$ cat src/rtl/spot_arbiter.sv
// Spotlight arbiter: shares one stage spotlight between touch pads, a cue port and an
// optional auto-sweep sequencer (enabled by defining SPOT_AUTO_SWEEP_EN).
module spot_arbiter #(
  parameter int STEP_CYC  = 4,
  parameter int DWELL_CYC = 8,
  parameter int HOLD_CYC  = 16
) (
  input  logic       i_clk,
  input  logic       i_rst_n,
  input  logic       i_spot_en,
  input  logic       i_auto_en,
  input  logic       i_tl_n,
  input  logic       i_tc_n,
  input  logic       i_tr_n,
  input  logic       i_cue_req,
  input  logic [1:0] i_cue_pos,
  output logic       o_cue_ack,
  output logic [2:0] o_spo,
  output logic       o_moving,
  output logic [1:0] o_src
);

  localparam logic [1:0] POS_L = 2'b00;
  localparam logic [1:0] POS_C = 2'b01;
  localparam logic [1:0] POS_R = 2'b11;
  localparam logic [1:0] SRC_NONE = 2'b00;
  localparam logic [1:0] SRC_MAN  = 2'b01;
  localparam logic [1:0] SRC_CUE  = 2'b10;
  localparam logic [1:0] SRC_AUTO = 2'b11;

  localparam int SW = $clog2(STEP_CYC + 1);
  localparam int HW = $clog2(HOLD_CYC + 1);
  localparam int DW = $clog2(DWELL_CYC + 1);
  localparam logic [SW-1:0] STEP_LAST = SW'(STEP_CYC - 1);
  localparam logic [SW-1:0] STEP_ONE  = SW'(1);
  localparam logic [HW-1:0] HOLD_INIT = HW'(HOLD_CYC);
  localparam logic [HW-1:0] HOLD_ONE  = HW'(1);

  typedef enum logic [1:0] {ST_OFF, ST_IDLE, ST_MOVE} state_t;

  // Path is L-C-R, so any move from an end passes through center
  function automatic logic [1:0] f_step(input logic [1:0] pos, input logic [1:0] tgt);
    if (pos == tgt)        return pos;
    else if (pos == POS_C) return tgt;
    else                   return POS_C;
  endfunction

  function automatic logic [2:0] f_onehot(input logic [1:0] pos);
    case (pos)
      POS_L:   return 3'b100;
      POS_R:   return 3'b001;
      default: return 3'b010;
    endcase
  endfunction

  state_t        r_state, w_state_next;
  logic [1:0]    r_pos, w_pos_next;
  logic [1:0]    r_tgt, w_tgt_next;
  logic [SW-1:0] r_step_cnt, w_step_next;
  logic [HW-1:0] r_hold_cnt, w_hold_next;
  logic [1:0]    r_src, w_src_next;
  logic          r_cue_ack, w_ack_next;
  logic [2:0]    r_spo, w_spo_next;
  logic          r_moving, w_moving_next;

  logic       w_man, w_accept, w_dwell_clr, w_auto_fire, w_auto_req;
  logic [1:0] w_man_tgt, w_cue_tgt, w_auto_tgt, w_req_tgt, w_req_src, w_eff_tgt, w_stepped;

  assign w_man     = ~(i_tl_n & i_tc_n & i_tr_n);
  assign w_man_tgt = !i_tl_n ? POS_L : (!i_tc_n ? POS_C : POS_R);
  assign w_cue_tgt = (i_cue_pos == 2'b10) ? POS_C : i_cue_pos;

  always_comb begin
    w_state_next = r_state;
    w_pos_next   = r_pos;
    w_tgt_next   = r_tgt;
    w_step_next  = r_step_cnt;
    w_hold_next  = r_hold_cnt;
    w_src_next   = r_src;
    w_ack_next   = 1'b0;
    w_dwell_clr  = 1'b0;
    w_auto_fire  = 1'b0;
    w_accept     = 1'b0;
    w_req_tgt    = r_tgt;
    w_req_src    = r_src;
    w_eff_tgt    = r_tgt;
    w_stepped    = r_pos;
    if (!i_spot_en) begin
      w_state_next = ST_OFF;
    end else begin
      case (r_state)
        ST_OFF: begin
          w_state_next = ST_IDLE;
          w_pos_next   = POS_C;
          w_tgt_next   = POS_C;
          w_src_next   = SRC_NONE;
          w_step_next  = '0;
          w_dwell_clr  = 1'b1;
        end
        ST_IDLE: begin
          if (w_man) begin
            w_accept    = 1'b1;
            w_req_tgt   = w_man_tgt;
            w_req_src   = SRC_MAN;
            w_hold_next = HOLD_INIT;
          end else begin
            if (r_hold_cnt != '0) w_hold_next = r_hold_cnt - HOLD_ONE;
            // The ack cycle itself is skipped so a held cue_req is not latched twice
            if (i_cue_req && !r_cue_ack) begin
              w_accept   = 1'b1;
              w_req_tgt  = w_cue_tgt;
              w_req_src  = SRC_CUE;
              w_ack_next = 1'b1;
            end else if (w_auto_req) begin
              w_accept    = 1'b1;
              w_req_tgt   = w_auto_tgt;
              w_req_src   = SRC_AUTO;
              w_auto_fire = 1'b1;
            end
          end
          if (w_accept) begin
            w_dwell_clr = 1'b1;
            w_tgt_next  = w_req_tgt;
            if (w_req_tgt != r_pos) begin
              w_state_next = ST_MOVE;
              w_step_next  = '0;
              w_src_next   = w_req_src;
            end
          end
        end
        ST_MOVE: begin
          if (w_man) begin
            w_tgt_next  = w_man_tgt;
            w_src_next  = SRC_MAN;
            w_hold_next = HOLD_INIT;
            w_dwell_clr = 1'b1;
            w_eff_tgt   = w_man_tgt;
          end
          w_stepped = f_step(r_pos, w_eff_tgt);
          if (w_man && (w_man_tgt == r_pos)) begin
            w_state_next = ST_IDLE;
          end else if (r_step_cnt == STEP_LAST) begin
            w_pos_next  = w_stepped;
            w_step_next = '0;
            if (w_stepped == w_eff_tgt) begin
              w_state_next = ST_IDLE;
              w_dwell_clr  = 1'b1;
            end
          end else begin
            w_step_next = r_step_cnt + STEP_ONE;
          end
        end
        default: w_state_next = ST_OFF;
      endcase
    end
    w_spo_next    = (w_state_next == ST_OFF) ? 3'b000 : f_onehot(w_pos_next);
    w_moving_next = (w_state_next == ST_MOVE);
  end

  always_ff @(posedge i_clk or negedge i_rst_n) begin
    if (!i_rst_n) begin
      r_state    <= ST_OFF;
      r_pos      <= POS_C;
      r_tgt      <= POS_C;
      r_step_cnt <= '0;
      r_hold_cnt <= '0;
      r_src      <= SRC_NONE;
      r_cue_ack  <= 1'b0;
      r_spo      <= 3'b000;
      r_moving   <= 1'b0;
    end else begin
      r_state    <= w_state_next;
      r_pos      <= w_pos_next;
      r_tgt      <= w_tgt_next;
      r_step_cnt <= w_step_next;
      r_hold_cnt <= w_hold_next;
      r_src      <= w_src_next;
      r_cue_ack  <= w_ack_next;
      r_spo      <= w_spo_next;
      r_moving   <= w_moving_next;
    end
  end

`ifdef SPOT_AUTO_SWEEP_EN
  localparam logic [DW-1:0] DWELL_LAST = DW'(DWELL_CYC - 1);
  localparam logic [DW-1:0] DWELL_ONE  = DW'(1);

  logic [DW-1:0] r_dwell_cnt;
  logic          r_dir;  // 1 = rightward

  assign w_auto_req = i_auto_en && (r_hold_cnt == '0) && (r_dwell_cnt == DWELL_LAST);
  assign w_auto_tgt = (r_pos == POS_C) ? (r_dir ? POS_R : POS_L) : POS_C;

  always_ff @(posedge i_clk or negedge i_rst_n) begin
    if (!i_rst_n) begin
      r_dwell_cnt <= '0;
      r_dir       <= 1'b1;
    end else begin
      if (w_dwell_clr)
        r_dwell_cnt <= '0;
      else if (r_state == ST_IDLE && i_spot_en && r_dwell_cnt != DWELL_LAST)
        r_dwell_cnt <= r_dwell_cnt + DWELL_ONE;
      if (w_auto_fire) begin
        if (r_pos == POS_L)      r_dir <= 1'b1;
        else if (r_pos == POS_R) r_dir <= 1'b0;
      end
    end
  end
`else
  logic w_unused_auto;
  assign w_auto_req    = i_auto_en & 1'b0;
  assign w_auto_tgt    = POS_C;
  assign w_unused_auto = w_dwell_clr ^ w_auto_fire;
`endif

  assign o_cue_ack = r_cue_ack;
  assign o_spo     = r_spo;
  assign o_moving  = r_moving;
  assign o_src     = r_src;

endmodule
$ cat config.mk
export PLATFORM = asap7
export DESIGN_NAME = spot_arbiter
export DESIGN_NICKNAME = d
export VERILOG_FILES = /design/src/rtl/spot_arbiter.sv
export SDC_FILE = /design/constraint.sdc
export NUM_CORES = 1
export LEC_CHECK = 0
export BUFFER_PORTS_ARGS = -buffer_cell BUFx2_ASAP7_75t_R
export CAP_MARGIN = 20
export CORE_ASPECT_RATIO = 1.25
export CORE_MARGIN = 3
export CORE_UTILIZATION = 62
export CORNER = TC
export DETAILED_ROUTE_END_ITERATION = 6
export GPL_TIMING_DRIVEN = 0
export HOLD_SLACK_MARGIN = 2.0
export PLACE_DENSITY = 0.86
export SLEW_MARGIN = 20
export SYNTH_ARGS = -nofsm -noshare
export SYNTH_HDL_FRONTEND = slang
export SYNTH_SLANG_ARGS = --single-unit
$ cat constraint.sdc
# times in ps, capacitances in fF
create_clock -name i_clk -period 509 [get_ports i_clk]
set_clock_uncertainty 5 [all_clocks]
set_input_delay 25.45 -clock i_clk [delete_from_list [all_inputs] [get_ports i_clk]]
set_output_delay 25.45 -clock i_clk [all_outputs]
set_load 5 [all_outputs]
# Yosys cells after proc, flatten, opt, wreduce, memory -nomap -nowiden
# Cells that the tools add are included.
dict set report word_totals {
  out_inout_bits 7
  latchBits 0
  register_bits 16
  romBits 0
  elab_cells 85
  inputBits 10
  n_memories 0
  ramBits 0
}
dict set report classes {
  n_reduce_logical 10
  mul 0
  bitwise_logic 3
  order_cmp 0
  addsub 1
  div 0
  n_eq_ne 16
  n_mux 47
  shifts 0
}
# operator count
set op_table {}
lappend op_table {{two-way mux 2 bit} 29}
lappend op_table {{one-hot mux 2 bit (3 select lines)} 3}
lappend op_table {{two-way mux 3 bit} 5}
lappend op_table {{one-hot mux 3 bit (3 select lines)} 1}
lappend op_table {{== test 2 bit, second input constant} 4}
lappend op_table {{!= test 2 bit, second input constant} 4}
lappend op_table {{two-way mux 1 bit} 7}
lappend op_table {{== test 2 bit} 3}
lappend op_table {{logical NOT 2 bit} 3}
lappend op_table {{one-hot mux 3 bit (2 select lines)} 1}
lappend op_table {{AND reduction 6 bit} 1}
lappend op_table {{AND reduction 5 bit} 1}
lappend op_table {{== test 2 x 1 -> 1 bit, second input constant} 2}
lappend op_table {{one-hot mux 2 bit (2 select lines)} 1}
lappend op_table {{adder 3 x 1 -> 3 bit, second input constant} 1}
lappend op_table {{== test 3 x 2 -> 1 bit, second input constant} 1}
lappend op_table {{!= test 3 bit, second input constant} 1}
lappend op_table {{AND reduction 3 bit} 1}
lappend op_table {{nonzero test 3 bit} 1}
lappend op_table {{AND 1 bit} 2}
lappend op_table {{logical AND 1 bit} 2}
lappend op_table {{!= test 2 bit} 1}
lappend op_table {{logical NOT 1 bit} 1}
lappend op_table {{NOT 1 bit} 1}

# Depth between registers and ports, before layout
# Gate-level depths: netlist of the first run.
dict set report depth {
  word_depth 17
  ltp_mapped 7
  depth_no_buf 6
}

# Worst setup path before layout of the first run
# OpenSTA, ideal clock, no wires.
dict set report synth_path {
  path_type {flip-flop to flip-flop}
  from {register r_cue_ack (netlist: o_cue_ack)}
  to {register r_src[1] (netlist: o_src[1])}
  synth_period_minus_slack_ps 289.8
  setup_slack_ps 219.2
  path_stages_with_launch 8
  required_time_ps 495.5
  arrival_time_ps 276.4
  setup_time_ps 8.5
  n_path_buf 1
  path_cell_list {DFFASRHQNx1 -> NAND2x2 -> OR3x1 -> AND4x1 -> OR5x1 -> BUFx6f -> AND2x4 -> OR4x1}
}
dict set report synth_via {
  elab_chain_len 9
  word_cells_on_any_way 15
  cone_classes {eq/ne (4); mux (8); reduce/logical (3)}
}
# element line
set synth_rtl {}
lappend synth_rtl {{start, declared} 62} ;# logic r_cue_ack, w_ack_next;
lappend synth_rtl {{start signal, assigned} 178} ;# r_cue_ack <= w_ack_next;
lappend synth_rtl {{logical NOT 1 bit *} 109} ;# if (i_cue_req && !r_cue_ack) begin
lappend synth_rtl {{logical AND 1 bit *} 109}
lappend synth_rtl {{two-way mux 2 bit} 109}
lappend synth_rtl {{two-way mux 2 bit} 101} ;# if (w_man) begin
lappend synth_rtl {{two-way mux 2 bit} 91} ;# case (r_state)
lappend synth_rtl {{two-way mux 2 bit} 88} ;# if (!i_spot_en) begin
lappend synth_rtl {{!= test 2 bit} 124} ;# if (w_req_tgt != r_pos) begin
lappend synth_rtl {{!= test 2 bit (no line)} n/a}
lappend synth_rtl {{AND reduction 6 bit (no line) *} n/a}
lappend synth_rtl {{end signal, assigned} 177} ;# r_src <= w_src_next;
lappend synth_rtl {{end, declared} 61} ;# logic [1:0] r_src, w_src_next;
# Mark *: on every way between the ends. The rest lies on a longest branch, timed or not. The select of a mux whose other input is x is not followed.
# A chain may end at the register's enable or synchronous reset.

# Worst setup path after layout of the first run
# Same ends and word-level chain as after synthesis.

==> results of run 1 <==
state kept, by name (all words and copies together) (netlist names):
name        count
o_moving        1
o_src           2
o_spo           3
r_tgt           2
o_cue_ack       1
r_state         1
r_step_cnt      3
r_pos           2
power breakdown:
group | total, mW | internal, mW | switching [mW]
clock | 0.0257 | 0.0143 | 0.0114
combinational | 0.0386 | 0.0157 | 0.0228
sequential | 0.0328 | 0.0299 | 0.00284
cell families after synthesis:
family / count (synthesis)
other: 1
AND/OR/NAND/NOR: 59
flip-flops: 15
AO/OA/AOI/OAI: 26
buffers and inverters: 24
XOR/XNOR: 4
worst max-delay path: stages (launching register included):
cell         delay, ps
DFFASRHQNx1         84
NAND2x2             22
OR3x1               40
AND4x1              22
OR5x1               48
BUFx6f              25
AND2x4              20
OR4x1               38
layer usage:
| metal | GRT usage (%) | part of all wire, % | vias up |
|---|---|---|---|
| M4 | 2.03 | 17 | 6 |
| M5 | 0.676 | 1.2 | 0 |
| M7 | 0 | 0 | - |
| M6 | 0 | 0 | 0 |
| M2 | 7.07 | 31 | 664 |
| M3 | 7.44 | 51 | 105 |
| M1 | - | - | 504 |
placed cells by master (no fill, tap or decap), drive strengths merged, types with 3 or more instances in the layout:
cell type / instances
DFFASRHQN: 15
AND2: 14
TIEHI: 15
OR3: 8
BUF: 28
OAI21: 7
AO21: 4
OR4: 3
AND3: 11
AND4: 7
INV: 19
OA21: 5
NOR2: 3
NAND2: 7
stage by stage:
step | cell area, um^2 | worst slack, ps | utilization (%)
2_1_floorplan | 17.3 | 219 | -
3_3_place_gp | 19.6 | 210 | 78.9
3_5_place_dp | 19.6 | 207 | 78.9
4_1_cts | 20.3 | 203 | 81.8
5_1_grt | 20.3 | 195 | 81.8
6_report | 20.3 | 201 | 81.8
cell type report:
| type | instances | area share [%] |
|---|---|---|
| clock buffers | 4 | 2.08 |
| well taps | 40 | 5.75 |
| flip-flops and latches | 15 | 28.0 |
| multi-input cells | 89 | 47.4 |
| plain buffers | 5 | 2.37 |
| tie cells | 15 | 3.24 |
| repair buffers | 19 | 6.83 |
| inverters | 19 | 4.24 |
worst paths after layout:
kind | start | depth (start not counted) | to
setup / recovery | o_cue_ack | 7 | o_src[1]
hold / removal | i_spot_en | 2 | o_cue_ack
setup reg to reg | o_cue_ack | 7 | o_src[1]
hold reg to reg | r_tgt[0] | 1 | r_tgt[0]
max in group asynchronous | i_rst_n | 5 | o_src[0]
min in group asynchronous | i_rst_n | 4 | r_pos[0]
==> summary.md, run 1 <==
| Metric | Value |
|---|---|
| Status | finished, final reports clean |
| Diodes inserted | 0 |
| Via density | 6.21 |
| Slew margin rel. | around 80% |
| Syn Area/Cell | approximately 0.13 um^2 |
| Area of the multi-input gates | 9.62 um^2 |
| Final period utilization | ~60% |
| Global placement routability congestion | around 0.50 |
| Post-synthesis adder-cell area fraction | 0% |
| Yosys cell types | 35 |
| Share of the synthesized area in the top cell type | roughly a third |
| Starting density of the core | between 60 and 70% |
| Post-synth design cell area | 16.7 um^2 |
| Antenna Nets Post-Route | 0 |
| Most frequent cell after synthesis | INVx1 |
| Critical Path AT | roughly 340 ps |
| GR Overflow Total | 0 |
| Synth top cells by count | INVx1, DFFASRHQNx1, AND2x2 |
| Share of layout cells above drive strength 1 | about a third |
| Power Dens Cells | ~4800 nW/um^2 |
| Hpwl dp | around 280 um |
| Dpl cells | between 150 and 200 |
| Compound-gate portion of the synthesized area | between 10% and 20% |
| Peak supply drop | 2.31 mV |
| M4 WL | roughly 59 um |
| Worst-path clk slew | between 20 and 30 ps |
| Worst-skew pair later-pin latency | between 40 and 50 ps |
| First-pass GRT wire length | 580 um |
| Final std cells w/o fill | 206 |
| CP max FO | 7 |
| MaxCap Viol Count | 0 |
| DR vias | ~1,300 |
| Die height | ~12 um |
| Yosys top cell by area | DFFASRHQNx1 |
| Syn. warnings | 1 |
| Final Setup Violations | 0 |
| M2 WL | 105 um |
| Crit path required time | 545 ps |
| Post-cts sizing count | 0 |
| IO Port Bufs | 15 |
| CP endpoint kind | flip-flop |
| All-Layer GR Usage | 3.56% |
| Register bit count reported by yosys | 15 |
| CTS tree | built |
| Hold Slack | 4.32 ps |
| Fill count | 116 |
| Hold_buf cts | 4 |
| Final Total Pwr | between 0.09 and 0.1 mW |
| Vias in the first global route | about 1,200 |
| IO Pins | 17 |
| Clock sinks | 15 |
| CTS Buf Count | 3 |
| F_max | around 3200 MHz |
| Asr flop ratio synth | 100% |
| Largest net degree at the start of global routing | 14 |
| Tmin final | approximately 310 ps |
| Main flop type after synthesis | DFFASRHQNx1 |
| Synth top area cells | DFFASRHQNx1, AND2x2, AND3x1, OAI21x1, INVx1 |
| DR WL/cell | ~1.7 um |
| NumNets Final | about 180 |
| Type of origin of the critical path | flip-flop |
| Die ar. | about 130 um^2 |
| Xor/xnor share of the synthesized area | between 4 and 5% |
| Core Area | approximately 25 um^2 |
| DR WL M3 | roughly 180 um |
| Largest family of logic cells by synthesized area | simple AND/OR/NAND/NOR gates |
| Max Slew Vio Count | 0 |
| Clk buf depth | 2 |
| Critical path class | flip-flop to flip-flop |
| Area growth syn-to-layout | 21.5% |
| Drt total wl | 344 um |
| Simple-Gate Fraction of Synth Area | about a third |
| Register Area | 5.69 um^2 |
| Worst Hold Class | input pin to flip-flop |
| DRC violations left | 0 |
| Final Hold Viols | 0 |
| Post-CTS setup buffers | 0 |
| Total iterations of the first detailed-routing run | 3 |
| CTS root buf | BUFx2 |
| Num rows | 20 |
| Initial drt markers | 39 |
| CTS HTree Levels | 1 |
| Post-synthesis cell count | about 130 |
| Reg2reg setup slack | roughly 200 ps |
| RSZ-0062 raised after global routing | no |
| Post-synthesis sequential area ratio | 34.1% |
| Setup_tns | 0 ps |
| Leak | 14.9 nW |
| Worst slew pin tran | 62.0 ps |
| Die W | between 10 and 15 um |
Power figures use the tool's default switching activity.
==> inputs of run 2 (changes only) <==
Settings changed: ABC_AREA set to 1, CORE_UTILIZATION 62 to 58, PLACE_DENSITY 0.86 to 0.81.
Clock period 509 ps to 300 ps, I/O delays scaled along.
==> run 2 against run 1 <==
The run now ends with setup timing unresolved. Clock power grew 27%. Synthesized area is 8.8% higher. Setup slack worse by 200 ps. Power is 77% higher. First-iteration DRC count decreased by 62%. Clock-buffer cell count unchanged. Combinational power rose by 110%. Via count is 3.0% lower. Critical path depth increased by 2. Utilization shrank 5.9 points. Critical endpoint is now o_src[0].
==> summary.md, run 2 <==
| Metric | Value |
|---|---|
| Status | finished with violations |
| Failing checks | setup timing |
| Register bit count reported by yosys | 15 |
| Post-synthesis cell count | roughly 140 |
| Drt total wl | about 330 um |
| MaxCap Viol Count | 0 |
| Diodes inserted | 0 |
| Most frequent cell after synthesis | INVx1 |
| Final period utilization | 100% |
| Peak supply drop | between 3 and 4 mV |
| Share of layout cells above drive strength 1 | between 30% and 40% |
| Max Slew Vio Count | 0 |
| Share of the synthesized area in the top cell type | 31.3% |
| Starting density of the core | between 60 and 70% |
| Largest family of logic cells by synthesized area | simple AND/OR/NAND/NOR gates |
| Syn. warnings | 1 |
| Type of origin of the critical path | flip-flop |
| Syn Area/Cell | 0.131 um^2 |
| Pre-CTS setup slack | -9.38 ps |
| Total iterations of the first detailed-routing run | 2 |
| Global placement routability congestion | ~0.50 |
| Worst-path clk slew | about 29 ps |
| Sw power | roughly 0.077 mW |
| Combinational Power Share | 47.1% |
| Switching fraction of total power | between 40% and 50% |
| Critical path class | flip-flop to flip-flop |
| Critical Path AT | between 300 and 400 ps |
| Post-synthesis sequential area ratio | 31.3% |
| Hpwl dp | ~270 um |
| Leak | 16.1 nW |
| P_int | 0.0942 mW |
| Yosys cell types | 30 |
| DR vias | 1,240 |
| Via density | approximately 5.5 |
| Die ar. | 135 um^2 |
| Antenna Nets Post-Route | 0 |
| Final Setup Violations | 1 |
| Initial drt markers | 15 |
| Die W | 11.0 um |
| Final Total Pwr | around 0.17 mW |
| Post-cts sizing count | 0 |
| CP dominant cell by count | AOI21x1 |
| Synth top area cells | DFFASRHQNx1, NAND2x1, AOI21x1, OAI21x1, INVx1 |
| Clk pwr share | a little under a fifth |
| IO Pins | 17 |
| Num rows | 22 |
| CP max stage cell | DFFASRHQNx1 |
| Crit path required time | 321 ps |
| Worst Hold Class | input pin to flip-flop |
| Commonest non-fill, non-tap cells in the layout | INVx1, BUFx2, NAND2x1, DFFASRHQNx1, TIEHIx1 |
| Yosys top cell by area | DFFASRHQNx1 |
| Worst-skew pair later-pin latency | 44 ps |
| Vias in the first global route | ~1,200 |
| Area growth syn-to-layout | 23.4% |
| IO Port Bufs | 15 |
| Slew margin rel. | about four fifths |
| First-pass GRT wire length | around 540 um |
| Final core occ | around 76% |
| Synth top cells by count | INVx1, NAND2x1, DFFASRHQNx1 |
| DRC violations left | 0 |
| Max stage delay on crit path | between 70 and 80 ps |
| CTS tree | built |
| Asr flop ratio synth | 100% |
| Fill count | between 150 and 200 |
| Simple-Gate Fraction of Synth Area | 32.7% |
| Die height | 12.3 um |
| Compound-gate portion of the synthesized area | a little over a fifth |
| Post-synth design cell area | around 18 um^2 |
| Power Dens Cells | approximately 7600 nW/um^2 |
| RSZ-0062 raised after global routing | yes |
| Post-synthesis adder-cell area fraction | 0% |
| CTS HTree Levels | 1 |
| DR WL/cell | roughly 1.4 um |
| Largest net degree at the start of global routing | 16 |
| Critical path, cell by cell | BUFx3, AOI21x1, NOR2x2, AOI21x1, XOR2x1, NOR2x1, AOI21x1, NAND2x1, NAND2x2 |
| Xor/xnor share of the synthesized area | 6.34% |
| PnR worst setup slack | -0.0562 ps |
| Clk buf depth | 2 |
| NumNets Final | between 150 and 200 |
| CP endpoint kind | flip-flop |
| Core Area | between 20 and 30 um^2 |
| F_max | 3330 MHz |
| CTS root buf | BUFx2 |
| Tmin final | approximately 300 ps |
| Clock sinks | 15 |
| CP max FO | 4 |
| Main flop type after synthesis | DFFASRHQNx1 |
| CTS Buf Count | 3 |
| All-Layer GR Usage | 3.04% |
| Worst slew pin tran | between 60 and 70 ps |
| Final Hold Viols | 0 |
| Sequential share of power | 33.9% |
| GR Overflow Total | 0 |
run 2: changes by cell type in the layout (fill, tap and decap cells not counted), sizes merged, moves of 9 or more:
cell,before,now
AND2,14,2
NOR2,3,14
AOI21,2,11
INV,19,28
NAND2,7,20
run 2: cell type report:
type | count | area, um^2 | area share, %
sequential | 15 | 5.69 | 25.4
tap | 44 | 1.28 | 5.73
timing repair buffer | 26 | 2.00 | 8.91
tie | 15 | 0.656 | 2.93
multi-input combinational | 95 | 11.1 | 49.5
inverter | 28 | 1.40 | 6.25
clock buffer | 4 | 0.292 | 1.30
run 2: power groups by stage:
stage                     Sequential [mW]  Combinational (mW)  Clock, mW
after floorplan                    0.0593              0.0626          0
after global placement             0.0601              0.0751          0
after detailed placement           0.0602              0.0760          0
after CTS                          0.0581              0.0790     0.0326
after global routing               0.0587              0.0843     0.0344
final                              0.0580              0.0806     0.0326
run 2: what timing repair did:
item / CTS / global route
setup buffers: 4 / 3
hold endpoints to repair: 18 / 0
endpoints found under the setup margin: 5 / 5
hold buffers: 4 / 0
pin swaps: 2 / 11
run 2: final timing paths:
path	startpoint	end	slack (ps)	cells past startpoint
max	o_cue_ack	o_src[0]	-0.06	9
min	i_spot_en	o_cue_ack	5	3
max reg2reg	o_cue_ack	o_src[0]	-0.06	9
min reg2reg	r_step_cnt[2]	r_step_cnt[2]	50	1
max in group asynchronous	i_rst_n	r_tgt[0]	234	4
min in group asynchronous	i_rst_n	o_cue_ack	12	4
run 2: critical path: cells and delay by family, from the launching register on:
family                    cells  cell delay, ps
AOI/OAI and AO/OA             3              74
xor gates and xnor gates      1              29
buffers and inverters         1              28
DFF                           1              77
and+or+nand+nor               4              67
run 2: per-stage QoR:
| stage | hold slack, ps | TNS [ps] | cells | instance area, um^2 |
|---|---|---|---|---|
| after floorplan | -16.7 | -3.34 | 153 | 18.8 |
| after global placement | 19.1 | -25.2 | 212 | 21.2 |
| after detailed placement | 19.4 | -41.7 | 212 | 21.2 |
| after CTS | 4.64 | -0.128 | 224 | 22.1 |
| after global routing | 4.55 | -28.8 | 227 | 22.4 |
| final | 5.14 | -0.0562 | 227 | 22.4 |
run 2: cells by family after synthesis:
| logic type | after synthesis |
|---|---|
| flip-flops | 15 |
| other | 1 |
| XOR/XNOR | 7 |
| AND/OR/NAND/NOR | 53 |
| buffers and inverters | 28 |
| AO/OA/AOI/OAI | 35 |
run 2: metal layers:
metal,GRT usage (%),vias up,part of all wire (%),routed length (um)
M2,5.68,667,34,110
M6,0,0,0,0
M7,0,-,0,0
M4,1.32,12,9.2,30
M1,-,512,-,-
M5,1.13,0,4.0,13
M3,6.54,49,52,171
==> inputs of run 3 (changes only) <==
Settings changed: CORE_UTILIZATION 58 to 62, PLACE_DENSITY 0.81 to 0.86.
Clock period 300 ps to 380 ps, I/O delays scaled along.
==> run 3 against run 2 <==
The run now ends clean. Die area shrank 3.1%. Clock-buffer cell count unchanged. Design area is 3.6% lower. Critical path depth is 1 higher. Hold slack worse by 2.1 ps. Sequential share of layout area is 0.94 points higher. Sequential power is 20% lower. Largest cell class unchanged. Largest power group unchanged.
==> summary.md, run 3 (same netlist as run 2, synthesis figures left out) <==
| Metric | Value |
|---|---|
| IO Pins | 17 |
| Peak supply drop | around 3.8 mV |
| Area growth syn-to-layout | 18.9% |
| Register Area | between 5 and 6 um^2 |
| Share of layout cells above drive strength 1 | between 20 and 30% |
| Max stage delay on crit path | around 93 ps |
| Vias in the first global route | roughly 1,300 |
| Die W | around 11 um |
| Final Total Pwr | 0.131 mW |
| Commonest non-fill, non-tap cells in the layout | INVx1, BUFx2, NAND2x1, DFFASRHQNx1, TIEHIx1 |
| Worst Hold Class | input pin to async pin |
| GR Overflow Total | 0 |
| Fill count | about 140 |
| Most common cell after layout, fill and taps aside | INVx1 |
| CP max FO | 7 |
| First-pass GRT wire length | around 570 um |
| Leak | about 15 nW |
| Setup_tns | 0 ps |
| Worst-skew pair later-pin latency | between 40 and 50 ps |
| CTS HTree Levels | 1 |
| Sw power | around 0.06 mW |
| Global placement routability congestion | a little under 0.5 |
| Hpwl dp | 301 um |
| Drt total wl | ~330 um |
| Crit path required time | 401 ps |
| Via density | 5.61 |
| Slew margin rel. | 75.3% |
| DR vias | around 1,200 |
| Die ar. | approximately 130 um^2 |
| Clk pwr share | a little under a fifth |
| Switching fraction of total power | between 40 and 50% |
| Post-CTS setup buffers | 0 |
| Critical Path AT | around 340 ps |
| Antenna Nets Post-Route | 0 |
| Max Slew Vio Count | 0 |
| P_int | roughly 0.072 mW |
| Combinational Power Share | 45.8% |
| CP endpoint kind | flip-flop |
| Power Dens Cells | 6080 nW/um^2 |
| Tmin final | approximately 320 ps |
| Post-cts sizing count | 0 |
| Final Setup Violations | 0 |
| Clock sinks | 15 |
| CTS Buf Count | 3 |
| Sequential share of power | between 30% and 40% |
| Core Area | between 20 and 30 um^2 |
| CTS root buf | BUFx2 |
| DRC violations left | 0 |
| Type of origin of the critical path | flip-flop |
| DR WL/cell | 1.54 um |
| Critical path class | flip-flop to flip-flop |
| Worst-path clk slew | approximately 26 ps |
| Die height | 12.1 um |
| Clk buf depth | 2 |
| MaxCap Viol Count | 0 |
| Num rows | 21 |
| Final Hold Viols | 0 |
| CTS tree | built |
| NumNets Final | 186 |
| Area of the multi-input gates | 11.0 um^2 |
| Initial drt markers | 7 |
| Largest net degree at the start of global routing | 16 |
| Final period utilization | between 80% and 90% |
| Status | finished, final reports clean |
| Starting density of the core | about 67% |
| CP max stage cell | DFFASRHQNx1 |
| Total iterations of the first detailed-routing run | 2 |
| CP dominant cell by count | NOR2x2 |
| Diodes inserted | 0 |
| RSZ-0062 raised after global routing | no |
| F_max | slightly above 3000 MHz |
| Critical path, cell by cell | INVx6, NOR2x2, INVx2, NOR2x1, AND2x4, NOR2x2, INVx3, AOI21x1, NAND2x1, NAND2x2 |
| All-Layer GR Usage | 3.23% |
| IO Port Bufs | 15 |
| Worst slew pin tran | about 79 ps |
[run 3: cell types whose count changed in the layout (fill, tap and decap cells not counted), sizes merged]
cell,before,now
BUF,30,22
[run 3: layout make-up]
| cell class | count | area share (%) |
|---|---|---|
| Tap cell | 42 | 5.67 |
| Timing Repair Buffer | 18 | 6.07 |
| Clock buffer | 4 | 1.35 |
| Tie cell | 15 | 3.04 |
| Multi-Input combinational cell | 95 | 51.1 |
| Sequential cell | 15 | 26.3 |
| Inverter | 28 | 6.48 |
[run 3: layer usage]
metal | vias to the layer above | routed length, um | GRT usage (%) | part of all wire, %
M1 | 495 | - | - | -
M2 | 657 | 101 | 5.50 | 30
M3 | 52 | 186 | 7.32 | 56
M4 | 14 | 27 | 1.26 | 8.1
M5 | 0 | 19 | 1.50 | 5.7
M6 | 0 | 0 | 0 | 0
M7 | - | 0 | 0 | 0
[run 3: power by group through the flow]
stage	logic, mW	clock network, mW	registers [mW]
CTS	0.0606	0.0249	0.0465
floorplan	0.0491	0	0.0468
finish	0.0602	0.0247	0.0465
global placement	0.0587	0	0.0475
global route	0.0635	0.0267	0.0470
detailed placement	0.0600	0	0.0476
[run 3: critical path: cells and delay by family, from the launching register on]
family | cells | cell delay [ps]
and+or+nand+nor | 6 | 125
AOI/OAI and AO/OA | 1 | 31
DFF | 1 | 93
buffers and inverters | 3 | 49
[run 3: stage by stage]
step	hold slack [ps]	util [%]	instance area (um^2)	instances	worst slack [ps]
5_1_grt	3.11	79.3	21.6	217	43.7
3_5_place_dp	23.4	77.4	21.1	210	57.8
2_1_floorplan	-12.7	-	18.8	153	73.5
3_3_place_gp	23.1	77.4	21.1	210	64.4
6_report	3.05	79.3	21.6	217	55.7
4_1_cts	3.07	79.3	21.6	217	56.1
[run 3: path summary, 6_finish.rpt]
path | cells past startpoint | end | slack, ps | startpoint
setup reg to reg | 10 | o_src[1] | 56 | o_moving
hold reg to reg | 1 | r_step_cnt[2] | 50 | r_step_cnt[2]
setup / recovery | 10 | o_src[1] | 56 | o_moving
min in group i_clk | 3 | o_cue_ack | 12 | i_spot_en
max in group asynchronous | 3 | r_pos[0] | 324 | i_rst_n
hold / removal | 3 | o_cue_ack | 3 | i_rst_n
[run 3: timing repair]
| item | in CTS | in global routing |
|---|---|---|
| endpoints found under the setup margin | 0 | 0 |
| hold endpoints to repair | 18 | 0 |
| hold buffers | 3 | 0 |
